The PDK used here is IHP SG13G2 with a modified .lib file: the timing, capacitance and power values were changed, while the .lef, .gds and wire RC files are unchanged. All results below are for the modified .lib, and differ from what the original PDK gives.

File: config.mk
export PLATFORM = ihp-sg13g2
export DESIGN_NAME = data_mem_access_unit
export DESIGN_NICKNAME = d
export VERILOG_FILES = /design/src/rtl/data_mem_access_unit.sv
export SDC_FILE = /design/constraint.sdc
export NUM_CORES = 1
export LEC_CHECK = 0
export ABC_AREA = 1
export BUFFER_PORTS_ARGS = -buffer_cell sg13g2_buf_4
export CORE_ASPECT_RATIO = 0.75
export CORE_UTILIZATION = 48
export DETAILED_ROUTE_END_ITERATION = 10
export LIB_FILES = /design/modified/sg13g2_stdcell_typ_1p20V_25C.lib
export PLACE_DENSITY = 0.79
export SYNTH_ARGS = -nofsm -noshare
export SYNTH_HDL_FRONTEND = slang
export SYNTH_SLANG_ARGS = --single-unit
File: constraint.sdc
create_clock -name clk -period 0.8 [get_ports clk]
set_input_delay 0.12 -clock clk [delete_from_list [all_inputs] [get_ports clk]]
set_output_delay 0.12 -clock clk [all_outputs]
set_load 0.05 [all_outputs]
File: src/rtl/data_mem_access_unit.sv
// data_mem_access_unit
//   Load/store unit that sits between the core's data request port and a
//   single-ported synchronous data memory. It takes one request at a time and
//   turns byte/half/word (and, on 64-bit builds, doubleword) accesses into one
//   aligned memory cycle with byte enables. Load data is sign- or zero-extended.
//   Misaligned or illegal-size requests get an error response and never reach
//   memory. Read data is expected WAIT_STATES cycles after the read strobe.
//
// Ports
//   clk, reset          core clock, synchronous active-high reset
//   req_*               request handshake (valid/ready), op, size, sign, addr, wdata
//   resp_*              one-cycle response pulse with extended data and error flag
//   data_memory_*       aligned address, replicated store data, read data,
//                       read/write strobes and byte-lane enables
module data_mem_access_unit #(
    parameter int ADDR_W      = 32,
    parameter int DATA_W      = 32,
    parameter int WAIT_STATES = 1
) (
    input  logic                clk,
    input  logic                reset,
    input  logic                req_valid,
    output logic                req_ready,
    input  logic                req_write,
    input  logic [1:0]          req_size,
    input  logic                req_signed,
    input  logic [ADDR_W-1:0]   req_addr,
    input  logic [DATA_W-1:0]   req_wdata,
    output logic                resp_valid,
    output logic [DATA_W-1:0]   resp_rdata,
    output logic                resp_error,
    output logic [ADDR_W-1:0]   data_memory_a,
    output logic [DATA_W-1:0]   data_memory_out_v,
    input  logic [DATA_W-1:0]   data_memory_in_v,
    output logic                data_memory_read,
    output logic                data_memory_write,
    output logic [DATA_W/8-1:0] data_memory_be
);

    localparam int BE_W  = DATA_W / 8;
    localparam int OFF_W = $clog2(BE_W);
    localparam int CNT_W = $clog2(WAIT_STATES + 1);

    typedef enum logic [2:0] {S_IDLE, S_ACCESS, S_WAIT, S_RESP, S_ERR} state_t;

    state_t           r_state;
    logic [CNT_W-1:0] r_cnt;
    logic             r_write;
    logic [1:0]       r_size;
    logic             r_signed;
    logic [OFF_W-1:0] r_off;

    logic             w_accept;
    logic             w_illegal;
    logic             w_misaligned;
    logic [OFF_W-1:0] w_off;

    // Byte-lane enables: the access-size mask moved up to the lane offset.
    function automatic logic [BE_W-1:0] lane_mask(input logic [1:0] size,
                                                   input logic [OFF_W-1:0] off);
        logic [BE_W-1:0] m;
        case (size)
            2'b00:   m = BE_W'(1);
            2'b01:   m = BE_W'(3);
            2'b10:   m = BE_W'(15);
            default: m = '1;
        endcase
        return m << off;
    endfunction

    // Store data is copied into every lane so the memory picks it up wherever
    // the byte enables point.
    function automatic logic [DATA_W-1:0] replicate(input logic [DATA_W-1:0] wd,
                                                    input logic [1:0] size);
        logic [DATA_W-1:0] r;
        r = wd;
        case (size)
            2'b00:   for (int i = 0; i < BE_W; i++)     r[i*8  +: 8]  = wd[7:0];
            2'b01:   for (int i = 0; i < BE_W / 2; i++) r[i*16 +: 16] = wd[15:0];
            2'b10:   for (int i = 0; i < BE_W / 4; i++) r[i*32 +: 32] = wd[31:0];
            default: r = wd;
        endcase
        return r;
    endfunction

    // Lane extraction and extension: the selected lane is pushed to the top of
    // the word and shifted back, arithmetically when sign extension is wanted.
    function automatic logic [DATA_W-1:0] extend(input logic [DATA_W-1:0] d,
                                                 input logic [1:0] size,
                                                 input logic sgn,
                                                 input logic [OFF_W-1:0] off);
        logic        [DATA_W-1:0] lane;
        logic signed [DATA_W-1:0] t;
        int                       sh;
        lane = d >> {off, 3'b000};
        sh   = DATA_W - (8 << size);
        if (sh <= 0)
            return lane;
        t = $signed(lane << sh);
        if (sgn)
            return $unsigned(t >>> sh);
        return (lane << sh) >> sh;
    endfunction

    assign req_ready = (r_state == S_IDLE);
    assign w_accept  = req_valid && req_ready;
    assign w_off     = req_addr[OFF_W-1:0];
    assign w_illegal = (req_size == 2'b11) && (DATA_W == 32);

    always_comb begin
        w_misaligned = 1'b0;
        case (req_size)
            2'b01:   w_misaligned = req_addr[0];
            2'b10:   w_misaligned = |req_addr[1:0];
            2'b11:   w_misaligned = |req_addr[2:0];
            default: w_misaligned = 1'b0;
        endcase
    end

    // Request capture: only the fields still needed after the accept cycle.
    always_ff @(posedge clk) begin
        if (w_accept) begin
            r_write  <= req_write;
            r_size   <= req_size;
            r_signed <= req_signed;
            r_off    <= w_off;
        end
    end

    // Control FSM; every output is registered and set on entry to its state.
    always_ff @(posedge clk) begin
        if (reset) begin
            r_state           <= S_IDLE;
            r_cnt             <= '0;
            resp_valid        <= 1'b0;
            resp_rdata        <= '0;
            resp_error        <= 1'b0;
            data_memory_a     <= '0;
            data_memory_out_v <= '0;
            data_memory_be    <= '0;
            data_memory_read  <= 1'b0;
            data_memory_write <= 1'b0;
        end else begin
            resp_valid        <= 1'b0;
            resp_error        <= 1'b0;
            data_memory_read  <= 1'b0;
            data_memory_write <= 1'b0;
            case (r_state)
                S_IDLE: begin
                    if (req_valid) begin
                        if (w_illegal || w_misaligned) begin
                            r_state    <= S_ERR;
                            resp_valid <= 1'b1;
                            resp_error <= 1'b1;
                            resp_rdata <= '0;
                        end else begin
                            r_state           <= S_ACCESS;
                            data_memory_a     <= {req_addr[ADDR_W-1:OFF_W], {OFF_W{1'b0}}};
                            data_memory_be    <= lane_mask(req_size, w_off);
                            data_memory_out_v <= replicate(req_wdata, req_size);
                            data_memory_write <= req_write;
                            data_memory_read  <= !req_write;
                        end
                    end
                end
                S_ACCESS: begin
                    if (r_write) begin
                        r_state    <= S_RESP;
                        resp_valid <= 1'b1;
                        resp_rdata <= '0;
                    end else begin
                        r_state <= S_WAIT;
                        r_cnt   <= CNT_W'(WAIT_STATES - 1);
                    end
                end
                S_WAIT: begin
                    // Read data is valid in the cycle the counter sits at zero.
                    if (r_cnt == '0) begin
                        r_state    <= S_RESP;
                        resp_valid <= 1'b1;
                        resp_rdata <= extend(data_memory_in_v, r_size, r_signed, r_off);
                    end else begin
                        r_cnt <= r_cnt - 1'b1;
                    end
                end
                S_RESP:  r_state <= S_IDLE;
                S_ERR:   r_state <= S_IDLE;
                default: r_state <= S_IDLE;
            endcase
        end
    end

endmodule

File: ihp-sg13g2_excerpts/config.mk
# Some lines of ihp-sg13g2/config.mk
# A value set with ?= is a default, which the design's own settings replace.
export DONT_USE_CELLS += \
sg13g2_lgcp_1 \
sg13g2_sighold \
sg13g2_slgcp_1 \
sg13g2_dfrbp_2
export IO_PLACER_V ?= Metal2
export IO_PLACER_H ?= Metal3
export CORE_MARGIN ?= 17.5
export PLACE_DENSITY ?= 0.65
export MIN_ROUTING_LAYER    ?= Metal2
export MAX_ROUTING_LAYER    ?= Metal5
File: ihp-sg13g2_excerpts/tech.lef
# Some lines of ihp-sg13g2/lef/sg13g2_tech.lef
LAYER Metal2
  TYPE ROUTING ;
  DIRECTION VERTICAL ;
  PITCH 0.48 ;
  WIDTH 0.20 ;
END Metal2
LAYER Metal3
  TYPE ROUTING ;
  DIRECTION HORIZONTAL ;
  PITCH 0.42 ;
  WIDTH 0.20 ;
END Metal3
LAYER Metal4
  TYPE ROUTING ;
  DIRECTION VERTICAL ;
  PITCH 0.48 ;
  WIDTH 0.20 ;
END Metal4
LAYER Metal5
  TYPE ROUTING ;
  DIRECTION HORIZONTAL ;
  PITCH 0.42 ;
  WIDTH 0.20 ;
END Metal5
# Some lines of ihp-sg13g2/lef/sg13g2_stdcell.lef
SITE CoreSite
  CLASS CORE ;
  SIZE 0.48 BY 3.78 ;
END CoreSite
File: ihp-sg13g2_excerpts/setRC.tcl
# Some lines of ihp-sg13g2/setRC.tcl
# Resistance in kohm and capacitance in pF, per um of wire. Final timing uses extracted values instead.
set_layer_rc -layer Metal2 -resistance 2.53519E-03 -capacitance 1.69121E-04
set_layer_rc -layer Metal3 -resistance 1.54329E-03 -capacitance 1.82832E-04
set_layer_rc -layer Metal4 -resistance 6.31424E-04 -capacitance 1.66454E-04
set_layer_rc -layer Metal5 -resistance 6.84051E-04 -capacitance 8.57431E-05
set_wire_rc -signal -resistance 2.07259E-03 -capacitance 1.73072E-04
set_wire_rc -clock -resistance 2.48603E-03 -capacitance 1.44812E-04
File: ihp-sg13g2_excerpts/modified/cells.lib
/* Modified .lib (not the original IHP SG13G2 values) */
/* Excerpt of the modified library that the flow read. It holds, for a selection of cell families,
   the type with the most total area after synthesis of run 1. Some cells of the worst setup path
   after synthesis of run 1 are included. Delay tables are given for some arcs of that path, cut to
   the rows and columns near its slews and loads. The other tables are samples, cut to their first
   index points. Everything else is left out. */
/* /design/modified/sg13g2_stdcell_typ_1p20V_25C.lib (modified) */
library (sg13g2_stdcell_typ_1p20V_25C) {
  delay_model : table_lookup;
  capacitive_load_unit (1,pf);
  leakage_power_unit : "1pW";
  time_unit : "1ns";
  voltage_unit : "1V";
  nom_voltage : 1.2;
  power_lut_template (POWER_7x7ds1) {
    variable_1 : input_transition_time;
    variable_2 : total_output_net_capacitance;
  }
  lu_table_template (TIMING_DELAY_7x7ds1) {
    variable_1 : input_net_transition;
    variable_2 : total_output_net_capacitance;
  }
  power_lut_template (passive_POWER_7x1ds1) {
    variable_1 : input_transition_time;
  }
  cell (sg13g2_a21oi_1) {
    area : 9.072;
    cell_leakage_power : 305.654;
    pin (Y) {
      direction : "output";
      function : "!((A1*A2)+B1)";
      timing () {
        related_pin : "A2";
        timing_sense : negative_unate;
        timing_type : combinational;
        cell_fall (TIMING_DELAY_7x7ds1) {
          index_1 ("0.0186, 0.0966, 0.174");
          index_2 ("0.001, 0.0234");
          values ( \
            "0.0459127, 0.145155", \
            "0.0761515, 0.184362", \
            "0.0960287, 0.218319" \
          );
        }
      }
    }
    pin (A1) {
      direction : "input";
      capacitance : 0.00241114;
    }
    pin (A2) {
      direction : "input";
      capacitance : 0.00243959;
    }
    pin (B1) {
      direction : "input";
      capacitance : 0.00230263;
    }
  }
  cell (sg13g2_and3_1) {
    area : 12.7008;
    cell_leakage_power : 393.054;
    pin (X) {
      direction : "output";
      function : "(A*B*C)";
      timing () {
        related_pin : "A";
        timing_sense : positive_unate;
        timing_type : combinational;
        cell_rise (TIMING_DELAY_7x7ds1) {
          index_1 ("0.0186, 0.0966, 0.174");
          index_2 ("0.001, 0.0234");
          values ( \
            "0.0755163, 0.139027", \
            "0.102228, 0.166167", \
            "0.121673, 0.186902" \
          );
        }
      }
    }
    pin (A) {
      direction : "input";
      capacitance : 0.00185108;
    }
    pin (B) {
      direction : "input";
      capacitance : 0.00183552;
    }
    pin (C) {
      direction : "input";
      capacitance : 0.00184141;
    }
  }
  cell (sg13g2_buf_8) {
    area : 23.5872;
    cell_leakage_power : 1018.25;
    pin (X) {
      direction : "output";
      function : "A";
      timing () {
        related_pin : "A";
        timing_sense : positive_unate;
        timing_type : combinational;
        cell_rise (TIMING_DELAY_7x7ds1) {
          index_1 ("0.0186, 0.0966");
          index_2 ("0.001, 0.1872");
          values ( \
            "0.0435789, 0.100395", \
            "0.0730692, 0.130802" \
          );
        }
      }
    }
    pin (A) {
      direction : "input";
      capacitance : 0.00599605;
    }
  }
  cell (sg13g2_dfrbpq_1) {
    area : 48.9888;
    cell_leakage_power : 714.722;
    pin (Q) {
      direction : "output";
      function : "IQ";
      timing () {
        related_pin : "CLK";
        timing_sense : non_unate;
        timing_type : rising_edge;
        cell_fall (TIMING_DELAY_7x7ds1) {
          index_1 ("0.0186, 0.0966");
          index_2 ("0.001, 0.0234, 0.039");
          values ( \
            "0.135771, 0.184024, 0.214483", \
            "0.168867, 0.217231, 0.247811" \
          );
        }
      }
    }
    pin (CLK) {
      direction : "input";
      capacitance : 0.00254811;
      internal_power () {
        rise_power (passive_POWER_7x1ds1) {
          index_1 ("0.0186, 0.0966");
          values ( \
            "0.0138085, 0.0133256" \
          );
        }
      }
    }
    pin (D) {
      direction : "input";
      capacitance : 0.00130605;
    }
    pin (RESET_B) {
      direction : "input";
      capacitance : 0.00467973;
    }
    ff (IQ,IQN) {
      clear : "RESET_B'";
      clocked_on : "CLK";
      next_state : "D";
    }
  }
  cell (sg13g2_inv_1) {
    area : 5.4432;
    cell_leakage_power : 146.167;
    pin (Y) {
      direction : "output";
      function : "!(A)";
      timing () {
        related_pin : "A";
        timing_sense : negative_unate;
        timing_type : combinational;
        cell_rise (TIMING_DELAY_7x7ds1) {
          index_1 ("0.0186, 0.0966, 0.174");
          index_2 ("0.001, 0.0234, 0.039");
          values ( \
            "0.0250889, 0.103574, 0.156327", \
            "0.0485967, 0.155402, 0.210257", \
            "0.0603403, 0.196457, 0.257709" \
          );
        }
      }
    }
    pin (A) {
      direction : "input";
      capacitance : 0.00209324;
    }
  }
  cell (sg13g2_nand2_1) {
    area : 7.2576;
    cell_leakage_power : 189.302;
    pin (Y) {
      direction : "output";
      function : "!(A*B)";
      internal_power () {
        related_pin : "B";
        rise_power (POWER_7x7ds1) {
          index_1 ("0.0186, 0.0966");
          index_2 ("0.001, 0.0234");
          values ( \
            "0.00153452, 0.00165058", \
            "0.00141451, 0.0015435" \
          );
        }
      }
    }
    pin (A) {
      direction : "input";
      capacitance : 0.00288593;
    }
    pin (B) {
      direction : "input";
      capacitance : 0.00297812;
    }
  }
  cell (sg13g2_nand2_2) {
    area : 10.8864;
    pin (Y) {
      direction : "output";
      function : "!(A*B)";
      timing () {
        related_pin : "A";
        timing_sense : negative_unate;
        timing_type : combinational;
        cell_fall (TIMING_DELAY_7x7ds1) {
          index_1 ("0.3294, 0.6408");
          index_2 ("0.001, 0.0468");
          values ( \
            "0.0564883, 0.194189", \
            "0.0735123, 0.256581" \
          );
        }
      }
    }
    pin (A) {
      direction : "input";
      capacitance : 0.00559162;
    }
    pin (B) {
      direction : "input";
      capacitance : 0.00571313;
    }
  }
  cell (sg13g2_nor2_2) {
    area : 10.8864;
    cell_leakage_power : 311.819;
    pin (Y) {
      direction : "output";
      function : "!(A+B)";
      timing () {
        related_pin : "B";
        timing_sense : negative_unate;
        timing_type : combinational;
        cell_rise (TIMING_DELAY_7x7ds1) {
          index_1 ("0.0186, 0.0966");
          index_2 ("0.001, 0.0234");
          values ( \
            "0.0310609, 0.0993172", \
            "0.0515849, 0.133242" \
          );
        }
      }
    }
    pin (A) {
      direction : "input";
      capacitance : 0.00586135;
    }
    pin (B) {
      direction : "input";
      capacitance : 0.00566036;
    }
  }
  cell (sg13g2_o21ai_1) {
    area : 9.072;
    cell_leakage_power : 198.825;
    pin (Y) {
      direction : "output";
      function : "!((A1+A2)*B1)";
      timing () {
        related_pin : "A1";
        timing_sense : negative_unate;
        timing_type : combinational;
        cell_rise (TIMING_DELAY_7x7ds1) {
          index_1 ("0.0186, 0.0966");
          index_2 ("0.001, 0.0234, 0.039");
          values ( \
            "0.0421101, 0.140885, 0.20852", \
            "0.0600694, 0.1613, 0.229113" \
          );
        }
      }
      internal_power () {
        related_pin : "B1";
        rise_power (POWER_7x7ds1) {
          index_1 ("0.0186, 0.0966, 0.174");
          index_2 ("0.001, 0.0234");
          values ( \
            "0.00176066, 0.00229458", \
            "0.00160122, 0.0020492", \
            "0.00175537, 0.00189881" \
          );
        }
      }
    }
    pin (A1) {
      direction : "input";
      capacitance : 0.00252866;
    }
    pin (A2) {
      direction : "input";
      capacitance : 0.00250545;
    }
    pin (B1) {
      direction : "input";
      capacitance : 0.00240722;
    }
  }
  cell (sg13g2_tiehi) {
    area : 7.2576;
    cell_leakage_power : 91.7444;
    pin (L_HI) {
      direction : "output";
      function : "1";
    }
  }
}
The following results are with the modified .lib, not the original.
* Cells and area after synthesis of run 1, for the excerpt's cell types
Cells by type:
- dfrbpq_1 | number 111, total area 5437.8 um2
- nand2_1 | number 178, total area 1291.9 um2
- o21ai_1 | number 102, total area 925.3 um2
- inv_1 | number 107, total area 582.4 um2
- a21oi_1 | number 62, total area 562.5 um2
- buf_8 | number 13, total area 306.6 um2
- and3_1 | number 16, total area 203.2 um2
- nor2_2 | number 5, total area 54.4 um2
- nand2_2 | number 4, total area 43.5 um2
- tiehi | number 1, total area 7.3 um2
- types not in the excerpt (12) | number 172, total area 1571.3 um2
- total | number 771, total area 10986.2 um2

* Slew, load and delay along the worst setup path after synthesis of run 1
OpenSTA, ideal clock, no wires.
Start of the path: kind register to register, launch clock arrival 0.0000 ns
Arc by arc:
- dfrbpq_1 | timing arc CLK to Q, transitions rise to fall, input slew 0.0000 ns, fanout 3, load 0.0140 pF, arc delay 0.1558 ns, output arrival 0.1558 ns
- nor3_2 | timing arc A to Y, transitions fall to rise, input slew 0.0454 ns, fanout 4, load 0.0610 pF, arc delay 0.3463 ns, output arrival 0.5021 ns
- nand2_2 | timing arc A to Y, transitions rise to fall, input slew 0.4074 ns, fanout 3, load 0.0151 pF, arc delay 0.1067 ns, output arrival 0.6088 ns
- nor2_2 | timing arc B to Y, transitions fall to rise, input slew 0.0848 ns, fanout 2, load 0.0103 pF, arc delay 0.0816 ns, output arrival 0.6904 ns
- buf_8 | timing arc A to X, transitions rise to rise, input slew 0.0705 ns, fanout 10, load 0.0483 pF, arc delay 0.0778 ns, output arrival 0.7682 ns
- buf_8 | timing arc A to X, transitions rise to rise, input slew 0.0306 ns, fanout 10, load 0.0385 pF, arc delay 0.0596 ns, output arrival 0.8278 ns
- buf_8 | timing arc A to X, transitions rise to rise, input slew 0.0257 ns, fanout 10, load 0.0242 pF, arc delay 0.0534 ns, output arrival 0.8812 ns
- a21oi_1 | timing arc A2 to Y, transitions rise to fall, input slew 0.0202 ns, fanout 1, load 0.0013 pF, arc delay 0.0479 ns, output arrival 0.9291 ns
End of the path: data arrival time 0.9291 ns, data required time 0.6930 ns, slack -0.2361 ns

The following results are with the modified .lib, not the original.
==> results.txt, run 1 <==
----------------------------------------------------
[Clock network]
  CTS tree ... built
  Clk root buf ... sg13g2_buf_8
  Count of clock tree sinks ... 111
  CTS Buf Count ... 17
  Number of buffers inserted by hold repair at cts ... 0
  Post-CTS clock slew at the launch and capture registers of the worst setup and hold paths ... 0.02 ns
  Buffer levels on the longest clock path ... 2
  Worst-skew pair later-pin latency ... 0.19 ns
  H-tree levels ... 4

[Logic synthesis]
  Synth top area share ... 0.495
  Synth area leader ... sg13g2_dfrbpq_1
  Proportion of synthesized chip area in sequential cells ... 0.495
  Post-synthesis cell count ... 771
  Number of warnings reported in the yosys synthesis log ... 1
  Post-synthesis instance area ... 11000 µm²
  Cell types occupying the most area after synthesis ... sg13g2_dfrbpq_1 (49%), sg13g2_nand2_1 (12%), sg13g2_o21ai_1 (8.4%)
  Mapped Avg Cell Area ... 14.2 µm²
  Flip-flop and latch count after synthesis ... 111
  Number of different library cells in the post-synthesis netlist ... 22

[Drt]
  Total via count after detailed routing ... 6490
  Number of detailed-routing iterations run before antenna repair ... 5
  Number of violations reported at the end of detailed-routing iteration 0 ... 289
  Number of routed nets with antenna violations ... 0
  DR WL/cell ... 24.3 µm
  Aggregate routed wire length ... ~30 mm
  Total DRC errors in the routed layout ... 0
  Number of vias per cell ... 5.26

[Die]
  Floorplan Core Area ... 22400 µm²
  Vertical die dimension ... 166 µm
  Top-level I/O count ... 208
  Total number of placement rows ... 34
  Tap Count ... 0
  Die X-Extent ... 210 µm
  Effective utilization at floorplan ... 0.491
  Area enclosed by the die boundary ... 34800 µm²

[Final layout]
  Share of layout cells above drive strength 1 ... 0.308
  Growth of design area from synthesis to finish ... 60.4%
  Top library cells by usage in the layout, fill and taps aside ... sg13g2_buf_4 (212), sg13g2_nand2_1 (173), sg13g2_tiehi (111)
  Fillers ... 881
  Register Area ... approximately 5400 µm²
  Final net count ... 1325
  Post-Route Utilization ... 0.787
  Multi-input gate area ... approximately 4400 µm²
  Antenna diodes ... 0
  Most common cell after layout, fill and taps aside ... sg13g2_buf_4

[STA]
  Final-layout worst hold slack ... 0.0374 ns
  Post-layout worst setup margin ... -0.0975 ns
  Tightest slew margin relative to the limit ... 0.918
  Final-report hold violation count ... 0
  Final Cycle Share ... 1.12
  Fmax ... 1110 MHz
  Max-fanout violation count ... 1
  Number of max-slew violations in the final report ... 0
  Final setup skew ... 0.00339 ns
  Setup repair after global routing missed its margin ... true
  Final period demand of the worst path ... between 0.8 and 0.9 ns
  Transition time at the pin with the least slew margin ... 0.206 ns
  Number of endpoints failing setup at the final stage ... 102

[Worst setup path]
  Nature of the critical path endpoint ... flip-flop
  Startpoint of the worst-slack reg-to-reg timing path ... r_state[1]
  Reg2reg end ... data_memory_a[10]
  Cells traversed along the worst timing path ... nor3_2 > nand2_2 > nor2_2 > buf_8 > buf_16 > buf_16 > buf_8 > o21ai_1 > a21oi_2
  Kind of critical path ... reg2reg
  R2r setup slk ... -0.1 ns
  Delay of the slowest critical-path stage ... 0.16 ns
  Worst R2R Path Depth ... 9
  Critical path required time ... 0.88 ns
  Critical path launch point type ... flip-flop
  CP max stage cell ... sg13g2_dfrbpq_2
  Maximum fanout encountered on the critical timing path ... 8
  Arrival time of data at the critical path endpoint ... 0.98 ns

[Global route]
  Metal3 track utilization from global routing ... 0.170
  Via count of the first global-routing pass ... 6530
  GR peak layer ... Metal2
  Largest net degree at the start of global routing ... 17
  Gr usage total ... 0.111
  Global-route wire length before repair ... 44.6 mm
  GRT Residual Overflow ... 0
  Global-route track usage on Metal2 ... 0.285
  Number of antenna violations at the first check in global routing ... 0
  Global routing usage on Metal4 ... 0

[Place]
  Detailed-placement wirelength estimate ... 22.7 mm
  Pre-CTS setup slack ... -0.141 ns
  Placer Congestion ... 0.551
  Number of buffers inserted by port buffering ... slightly above 200

[Run]
  Max-cap check violation count ... 0

[Outcome]
  Violations in the final reports ... fanout limit, setup timing
  Result of the run ... finished, violations left

[Power]
  Peak VDD IR ... 22.4 mV
  Reported leakage power ... 781 nW
  Power density over the cells ... 1070 nW/µm²

[Min path]
  Hold worst-path end ... data_memory_read
  Hold Path Class ... in2reg
  Cells on Worst Hold Path ... 2
  Min-Delay Startpoint ... req_write

----------------------------------------------------
critical path: cells and delay by family (launching register included):
| kind | cells | cell delay [ns] |
|---|---|---|
| DFF | 1 | 0.16 |
| AOI/OAI and AO/OA | 2 | 0.11 |
| buffers and inverters | 4 | 0.24 |
| and+or+nand+nor | 3 | 0.27 |
worst max path at each step:
stage | from | slack [ns] | endpoint | cells past startpoint
global placement | req_addr[1] | -0.11 | data_memory_a[14] | 11
floorplan | r_state[0] | -0.23 | data_memory_out_v[24] | 7
detailed placement | r_state[2] | -0.14 | data_memory_out_v[28] | 7
global route | r_state[1] | -0.16 | resp_rdata[22] | 9
finish | r_state[1] | -0.1 | data_memory_a[10] | 9
CTS | r_state[1] | -0.07 | resp_rdata[22] | 10
area by class of cell:
| cell class | count | area share |
|---|---|---|
| tie cells | 113 | 0.0465 |
| clock buffers | 32 | 0.0491 |
| repair buffers | 377 | 0.307 |
| inverters | 115 | 0.0388 |
| multi-input cells | 487 | 0.250 |
| flip-flops and latches | 111 | 0.309 |
synthesized netlist by cell type:
master and n:
sg13g2_buf_1 26, sg13g2_nand2_2 4, sg13g2_nand2b_1 19, sg13g2_nor3_2 2, sg13g2_buf_2 6, sg13g2_nand3_1 91, sg13g2_buf_4 11, sg13g2_and3_1 16
sg13g2_nor2_1 6, sg13g2_inv_1 107, sg13g2_nand2_1 178, sg13g2_inv_2 6, sg13g2_a21oi_1 62, sg13g2_o21ai_1 102, sg13g2_tielo 1, sg13g2_buf_8 13
sg13g2_dfrbpq_1 111, sg13g2_nor2_2 5, sg13g2_nor2b_1 1, sg13g2_inv_4 2, sg13g2_tiehi 1, sg13g2_nand3b_1 1
registers in the layout, indices dropped and copies added (netlist names):
signal / flops
data_memory_write: 1
data_memory_a: 30
data_memory_out_v: 32
resp_valid: 1
r_off: 2
r_size: 2
resp_rdata: 32
r_write: 1
r_state: 3
resp_error: 1
data_memory_read: 1
r_signed: 1
data_memory_be: 4
through the flow:
| step | power, W | instances | area, µm² | setup TNS, ns |
|---|---|---|---|---|
| 2_1_floorplan | 0.0125 | 882 | 11900 | -21.84 |
| 3_3_place_gp | 0.0137 | 1179 | 15200 | -7.29 |
| 3_5_place_dp | 0.0138 | 1179 | 15200 | -9.60 |
| 4_1_cts | 0.0186 | 1224 | 17100 | -2.54 |
| 5_1_grt | 0.0195 | 1235 | 17600 | -11.11 |
| 6_report | 0.0189 | 1235 | 17600 | -4.93 |
logic make-up after synthesis:
logic type             after synthesis  synth area share
and+or+nand+nor                    323             0.245
buffers and inverters              171             0.124
DFF                                111             0.495
other                                2           0.00132
AOI/OAI and AO/OA                  164             0.135
report_power, final:
group	switching, W	internal (W)	total (W)
sequential	0.000178	0.0102	0.0104
combinational	0.00231	0.00183	0.00414
clock	0.00144	0.00289	0.00433
total	0.00393	0.0149	0.0189
metal layers:
metal	up-vias	share of wire	wire, µm
Metal1	3363	-	-
Metal2	2916	0.54	16300
Metal3	207	0.42	12700
Metal4	4	0.034	1030
Metal5	-	0.00067	20
timing repair:
item	CTS	global route
pin swaps	14	12
cloned	0	0
endpoints found under the setup margin	104	110
endpoints found under the hold margin	0	0
setup buffers	17	12
gates resized for setup	110	67
Power figures use the tool's default switching activity.
==> run 2: changes to the inputs <==
--- a/config.mk
+++ b/config.mk
@@ -11,6 +11,7 @@
 export CORE_UTILIZATION = 48
 export DETAILED_ROUTE_END_ITERATION = 10
 export LIB_FILES = /design/modified/sg13g2_stdcell_typ_1p20V_25C.lib
+export MAX_ROUTING_LAYER = Metal4
 export PLACE_DENSITY = 0.79
 export SYNTH_ARGS = -nofsm -noshare
 export SYNTH_HDL_FRONTEND = slang
The following results are with the modified .lib, not the original.
==> results.txt, run 2 (same netlist as run 1, synthesis figures left out) <==
----------------------------------------------------
[Drt]
  Aggregate routed wire length ... 30.1 mm (+0.13%)
  DR WL/cell ... 24.3 µm (+0.13%)
  Number of detailed-routing iterations run before antenna repair ... 4 (-1)
  Total DRC errors in the routed layout ... 0 (unchanged)
  Total via count after detailed routing ... 6456 (-0.52%)
  Number of routed nets with antenna violations ... 0 (unchanged)
  Number of vias per cell ... 5.23 (-0.52%)
  Number of violations reported at the end of detailed-routing iteration 0 ... 301 (+4.2%)

[Die]
  Vertical die dimension ... 166 µm (unchanged)
  Total number of placement rows ... 34 (unchanged)
  Floorplan Core Area ... 22400 µm² (unchanged)
  Top-level I/O count ... 208 (unchanged)
  Effective utilization at floorplan ... 0.491 (unchanged)
  Area enclosed by the die boundary ... 34800 µm² (unchanged)
  Die X-Extent ... 210 µm (unchanged)
  Tap Count ... 0 (unchanged)

[Clock network]
  Post-CTS clock slew at the launch and capture registers of the worst setup and hold paths ... 0.02 ns (about the same)
  Buffer levels on the longest clock path ... 2 (unchanged)
  Count of clock tree sinks ... 111 (unchanged)
  Clk root buf ... sg13g2_buf_8
  H-tree levels ... 4 (unchanged)
  Worst-skew pair later-pin latency ... 0.19 ns (about the same)
  CTS Buf Count ... 17 (unchanged)
  CTS tree ... built

[Power]
  Switching portion of total power ... 0.209 (about the same)
  Part of the total power dissipated in the clock network ... 0.230 (about the same)
  Net switching power figure ... 0.00393 W (about the same)
  Cell Int Power ... 0.0149 W (about the same)
  Sequential fraction of design power ... 0.551 (about the same)
  Peak VDD IR ... 29.0 mV (+30%)
  Reported leakage power ... 782 nW (+0.17%)
  Fraction of power consumed by combinational cells ... 0.219 (about the same)
  Power density over the cells ... 1070 nW/µm² (+0.13%)

[Global route]
  Largest net degree at the start of global routing ... 17 (unchanged)
  Global-route wire length before repair ... 44.8 mm (+0.36%)
  Number of antenna violations at the first check in global routing ... 0 (unchanged)
  GRT Residual Overflow ... 0 (unchanged)
  Gr usage total ... 0.153 (+0.0427)
  Via count of the first global-routing pass ... 6556 (+0.40%)

[Outcome]
  Result of the run ... finished, violations left
  Violations in the final reports ... fanout limit, setup timing

[Worst setup path]
  Arrival time of data at the critical path endpoint ... 0.96 ns (-0.02 ns)
  Cells traversed along the worst timing path ... nor3_2 > nand2_2 > nor2_2 > buf_8 > buf_16 > buf_16 > buf_8 > o21ai_1 > a21oi_2
  CP max stage cell ... sg13g2_dfrbpq_2
  Critical path launch point type ... flip-flop
  Count of buffer and inverter cells on the critical path ... 4 (unchanged)
  R2r setup slk ... -0.08 ns (+0.02 ns)
  Maximum fanout encountered on the critical timing path ... 8 (unchanged)
  Cell class contributing the biggest share of worst-path delay ... simple AND/OR/NAND/NOR gates
  Kind of critical path ... reg2reg
  Delay of the slowest critical-path stage ... 0.16 ns (about the same)
  Nature of the critical path endpoint ... flip-flop
  Critical path required time ... 0.88 ns (about the same)

[STA]
  Final setup skew ... 0.00370 ns (+0.000312 ns)
  Tightest slew margin relative to the limit ... 0.931 (+0.0131)
  Number of max-slew violations in the final report ... 0 (unchanged)
  Transition time at the pin with the least slew margin ... 0.173 ns (-0.0329 ns)
  Final-report hold violation count ... 0 (unchanged)
  Fmax ... 1130 MHz (+1.8%)
  Max-fanout violation count ... 1 (unchanged)
  Final Cycle Share ... 1.10 (-0.0200)
  Number of endpoints failing setup at the final stage ... 102 (unchanged)
  Final period demand of the worst path ... 0.882 ns (-0.0160 ns)
  Post-layout worst setup margin ... -0.0815 ns (+0.0160 ns)
  Setup repair after global routing missed its margin ... true
  Final-layout worst hold slack ... 0.0387 ns (+0.00131 ns)

[Final layout]
  Post-Route Utilization ... 0.785 (-0.00162)
  Antenna diodes ... 0 (unchanged)
  Share of layout cells above drive strength 1 ... 0.309 (+0.00162)
  Final net count ... 1325 (unchanged)
  Largest registers in the final layout ... data_memory_out_v x32, resp_rdata x32, data_memory_a x30
  Most common cell after layout, fill and taps aside ... sg13g2_buf_4
  Top library cells by usage in the layout, fill and taps aside ... sg13g2_buf_4 (214), sg13g2_nand2_1 (173), sg13g2_tiehi (111)
  Growth of design area from synthesis to finish ... 60.0%

[Min path]
  Hold Path Class ... in2reg

[Place]
  Number of buffers inserted by port buffering ... 205 (unchanged)
  Detailed-placement wirelength estimate ... 22.7 mm (unchanged)
  Placer Congestion ... 0.689 (+25%)

[Run]
  Max-cap check violation count ... 0 (unchanged)

----------------------------------------------------
[run 2: final timing paths]
kind,start,endpoint,cells past startpoint
min,req_write,data_memory_read,2
max,r_state[1],data_memory_a[10],9
max reg2reg,r_state[1],data_memory_a[10],9
min reg2reg,data_memory_be[3],data_memory_be[3],2
[run 2: power by group through the flow]
stage / registers [W] / logic, W / clock network (W)
global route: 0.0104 / 0.00445 / 0.00459
detailed placement: 0.0104 / 0.00337 / 0
CTS: 0.0104 / 0.00383 / 0.00440
finish: 0.0104 / 0.00412 / 0.00434
global placement: 0.0104 / 0.00331 / 0
floorplan: 0.0110 / 0.00154 / 0
[run 2: repair_timing]
action	4_1_cts	5_1_grt
gates resized for setup	110	67
pin swaps	14	11
setup endpoints to repair	104	110
hold buffers	0	0
gates cloned	0	0
setup buffers	17	12
[run 2: metal layers]
layer	wire length (µm)	track usage	share of wire	vias up
Metal1	-	-	-	3365
Metal3	12700	0.170	0.42	184
Metal2	16200	0.285	0.54	2907
Metal5	0	-	0	-
Metal4	1090	0	0.036	0
[run 2: cell type report]
cell class | count | area (µm²)
Sequential cell | 111 | 5450
Inverter | 115 | 684
Timing Repair Buffer | 377 | 5370
Tie cell | 113 | 820
Fill cell | 886 | 4810
Multi-Input combinational cell | 487 | 4400
Clock buffer | 32 | 865
[run 2: metrics by stage]
step / instances / setup slack [ns] / cell area [µm²] / setup TNS [ns] / power [W]
after floorplan: 882 / -0.226 / 11900 / -21.84 / 0.0125
after global placement: 1179 / -0.109 / 15200 / -7.29 / 0.0137
after detailed placement: 1179 / -0.141 / 15200 / -9.60 / 0.0138
after CTS: 1224 / -0.0683 / 17100 / -2.54 / 0.0186
after global routing: 1235 / -0.178 / 17600 / -10.95 / 0.0195
final: 1235 / -0.0815 / 17600 / -4.32 / 0.0188
==> run 3: changes to the inputs <==
--- a/config.mk
+++ b/config.mk
@@ -5,14 +5,13 @@
 export SDC_FILE = /design/constraint.sdc
 export NUM_CORES = 1
 export LEC_CHECK = 0
-export ABC_AREA = 1
 export BUFFER_PORTS_ARGS = -buffer_cell sg13g2_buf_4
 export CORE_ASPECT_RATIO = 0.75
-export CORE_UTILIZATION = 48
+export CORE_UTILIZATION = 47
 export DETAILED_ROUTE_END_ITERATION = 10
 export LIB_FILES = /design/modified/sg13g2_stdcell_typ_1p20V_25C.lib
 export MAX_ROUTING_LAYER = Metal4
-export PLACE_DENSITY = 0.79
+export PLACE_DENSITY = 0.78
 export SYNTH_ARGS = -nofsm -noshare
 export SYNTH_HDL_FRONTEND = slang
 export SYNTH_SLANG_ARGS = --single-unit
The following results are with the modified .lib, not the original.
==> results.txt, run 3 <==
----------------------------------------------------
[Outcome]
  Result of the run ... finished, violations left
  Violations in the final reports ... fanout limit, setup timing

[Global route]
  Number of antenna violations at the first check in global routing ... 0 (unchanged)
  Via count of the first global-routing pass ... 6294 (-4.0%)
  Largest net degree at the start of global routing ... 17 (unchanged)
  GRT Residual Overflow ... 0 (unchanged)
  Global-route wire length before repair ... 47.0 mm (+4.9%)
  Gr usage total ... 0.170 (+0.0170)

[Clock network]
  Clk root buf ... sg13g2_buf_8
  Worst-skew pair later-pin latency ... 0.19 ns (about the same)
  CTS Buf Count ... 17 (unchanged)
  CTS tree ... built
  Post-CTS clock slew at the launch and capture registers of the worst setup and hold paths ... 0.02 ns (about the same)
  Buffer levels on the longest clock path ... 2 (unchanged)
  H-tree levels ... 4 (unchanged)
  Count of clock tree sinks ... 111 (unchanged)

[STA]
  Final-layout worst hold slack ... 0.0437 ns (+0.00505 ns)
  Fmax ... 978 MHz (-14%)
  Post-layout worst setup margin ... -0.222 ns (-0.141 ns)
  Max-fanout violation count ... 1 (unchanged)
  Final period demand of the worst path ... 1.02 ns (+0.141 ns)
  Final-report hold violation count ... 0 (unchanged)
  Tightest slew margin relative to the limit ... 0.897 (-0.0336)
  Number of endpoints failing setup at the final stage ... 109 (+6.9%)
  Final Cycle Share ... 1.28 (+0.176)
  Number of max-slew violations in the final report ... 0 (unchanged)
  Final setup skew ... 0.00582 ns (+0.00211 ns)
  Transition time at the pin with the least slew margin ... 0.258 ns (+0.0844 ns)
  Setup repair after global routing missed its margin ... true

[Final layout]
  Top library cells by usage in the layout, fill and taps aside ... sg13g2_buf_4 (208), sg13g2_tiehi (111), sg13g2_dfrbpq_1 (107)
  Share of layout cells above drive strength 1 ... 0.488 (+0.178)
  Most common cell after layout, fill and taps aside ... sg13g2_buf_4
  Largest registers in the final layout ... data_memory_out_v x32, resp_rdata x32, data_memory_a x30
  Final Instance Count excl. Fillers ... 1064 (-14%)
  Final net count ... 1168 (-12%)
  Antenna diodes ... 0 (unchanged)
  Growth of design area from synthesis to finish ... 70.8%

[Drt]
  Metal3 wire length ... 12.7 mm (-0.68%)
  DR WL/cell ... 29.9 µm (+23%)
  Routed Metal2 length ... 17.4 mm (+7.3%)
  Number of detailed-routing iterations run before antenna repair ... 4 (unchanged)
  Number of vias per cell ... 5.58 (+6.8%)
  Aggregate routed wire length ... 31.8 mm (+5.7%)
  Total DRC errors in the routed layout ... 0 (unchanged)
  Routed wire length on Metal4 ... 1.73 mm (+58%)
  Total via count after detailed routing ... 5942 (-8.0%)
  Number of routed nets with antenna violations ... 0 (unchanged)
  Number of violations reported at the end of detailed-routing iteration 0 ... 352 (+17%)

[Run]
  Max-cap check violation count ... 0 (unchanged)

[Logic synthesis]
  Cell types occupying the most area after synthesis ... sg13g2_dfrbpq_1 (52%), sg13g2_nand2_1 (10%), sg13g2_a21oi_1 (6.9%)
  Most frequent cell after synthesis ... sg13g2_nand2_1
  Flip-flop and latch count after synthesis ... 111 (unchanged)
  Post-synthesis compound-gate area fraction ... 0.106 (-0.0299)
  Mapped Avg Cell Area ... 16.6 µm² (+16%)
  Share of synthesized area spent on multiplexers ... 0.0688 (+0.0688)
  List of most frequent post-synthesis cells ... sg13g2_nand2_1 (146), sg13g2_dfrbpq_1 (111), sg13g2_a21oi_1 (79)
  Synthesized-area fraction occupied by and/or/nand/nor cells ... 0.223 (-0.0217)
  Post-synthesis cell count ... 629 (-18%)
  Synth top area share ... 0.522 (+0.0270)
  Dominant combinational cell family by area after synthesis ... simple AND/OR/NAND/NOR gates
  Post-synthesis instance area ... 10400 µm² (-5.2%)
  Number of different library cells in the post-synthesis netlist ... 33 (+50%)
  Synth area leader ... sg13g2_dfrbpq_1
  Number of warnings reported in the yosys synthesis log ... 1 (unchanged)
  Xor and xnor fraction of the mapped netlist area ... 0.00279 (+0.00279)
  Most used DFF post-synth ... sg13g2_dfrbpq_1
  Proportion of synthesized chip area in sequential cells ... 0.522 (+0.0270)

[Power]
  Reported leakage power ... 700 nW (-11%)
  Power density over the cells ... 1050 nW/µm² (-1.9%)
  Peak VDD IR ... 16.8 mV (-42%)

[Worst setup path]
  Count of buffer and inverter cells on the critical path ... 3 (-1)
  Critical path required time ... 0.86 ns (-0.02 ns)
  Kind of critical path ... reg2reg
  Nature of the critical path endpoint ... flip-flop
  Critical path launch point type ... flip-flop
  Arrival time of data at the critical path endpoint ... 1.09 ns (+0.13 ns)
  Delay of the slowest critical-path stage ... 0.18 ns (+0.02 ns)
  Cells traversed along the worst timing path ... nor3_2 > buf_2 > nand2_2 > nor2_2 > buf_8 > buf_8 > nor2_1 > nor3_2
  Maximum fanout encountered on the critical timing path ... 8 (unchanged)
  CP max stage cell ... sg13g2_dfrbpq_2
  Cell class contributing the biggest share of worst-path delay ... simple AND/OR/NAND/NOR gates

[Place]
  Placed Cells incl. Taps ... 1025 (-13%)
  Detailed-placement wirelength estimate ... 23.5 mm (+3.7%)
  Number of buffers inserted by port buffering ... 205 (unchanged)
  Placer Congestion ... 0.665 (-3.4%)

[Die]
  Effective utilization at floorplan ... 0.487 (-0.00321)
  Area enclosed by the die boundary ... 33900 µm² (-2.6%)
  Floorplan Core Area ... 21400 µm² (-4.5%)
  Die X-Extent ... 207 µm (-1.3%)
  Tap Count ... 0 (unchanged)
  Vertical die dimension ... 164 µm (-1.3%)
  Total number of placement rows ... 33 (-2.9%)
  Top-level I/O count ... 208 (unchanged)

[Min path]
  Hold Path Class ... in2reg

----------------------------------------------------
[run 3: worst paths after layout]
kind | from | end | slack [ns] | depth (start not counted)
min reg2reg | resp_rdata[14] | resp_rdata[14] | 0.23 | 2
max reg2reg | r_state[2] | data_memory_out_v[14] | -0.22 | 8
min | req_write | data_memory_read | 0.04 | 2
max | r_state[2] | data_memory_out_v[14] | -0.22 | 8
[run 3: power breakdown]
part	internal (W)	switching, W
clock network	0.00271	0.00141
registers	0.0101	0.000186
logic	0.00220	0.00212
[run 3: through the flow]
step	TNS [ns]	cell area, µm²	utilization	worst slack (ns)	total power [W]
after global routing	-21.70	17800	0.832	-0.269	0.0192
after floorplan	-32.00	11900	-	-0.375	0.0125
final	-17.36	17800	0.832	-0.222	0.0187
after global placement	-13.85	15000	0.703	-0.198	0.0135
after detailed placement	-17.22	15000	0.703	-0.240	0.0136
after CTS	-7.53	17500	0.817	-0.115	0.0184
[run 3: final cells by class]
class	instances	area (µm²)
Clock buffer	18	764
Fill cell	703	3580
Inverter	6	34.5
Multi-Input combinational cell	450	5100
Sequential cell	111	5450
Tie cell	113	820
Timing Repair Buffer	366	5630
[run 3: cells by family (layout without fill, tap and decap cells)]
kind of cell           after synthesis  after routing
AO/OA/AOI/OAI                      117            117
flip-flops                         111            111
AND/OR/NAND/NOR                    292            292
buffers and inverters               66            390
other                                2            113
multiplexers                        39             39
XOR/XNOR                             2              2
[run 3: timing repair]
action,4_1_cts,5_1_grt
setup buffers,22,16
endpoints found under the setup margin,107,111
hold endpoints to repair,0,0
pin swaps,52,46
gates resized for setup,193,72
hold buffers,0,0
[run 3: per-layer routing]
| metal | global-route usage | part of all wire |
|---|---|---|
| Metal4 | 0.00585 | 0.054 |
| Metal5 | - | 0 |
| Metal3 | 0.178 | 0.40 |
| Metal2 | 0.324 | 0.55 |
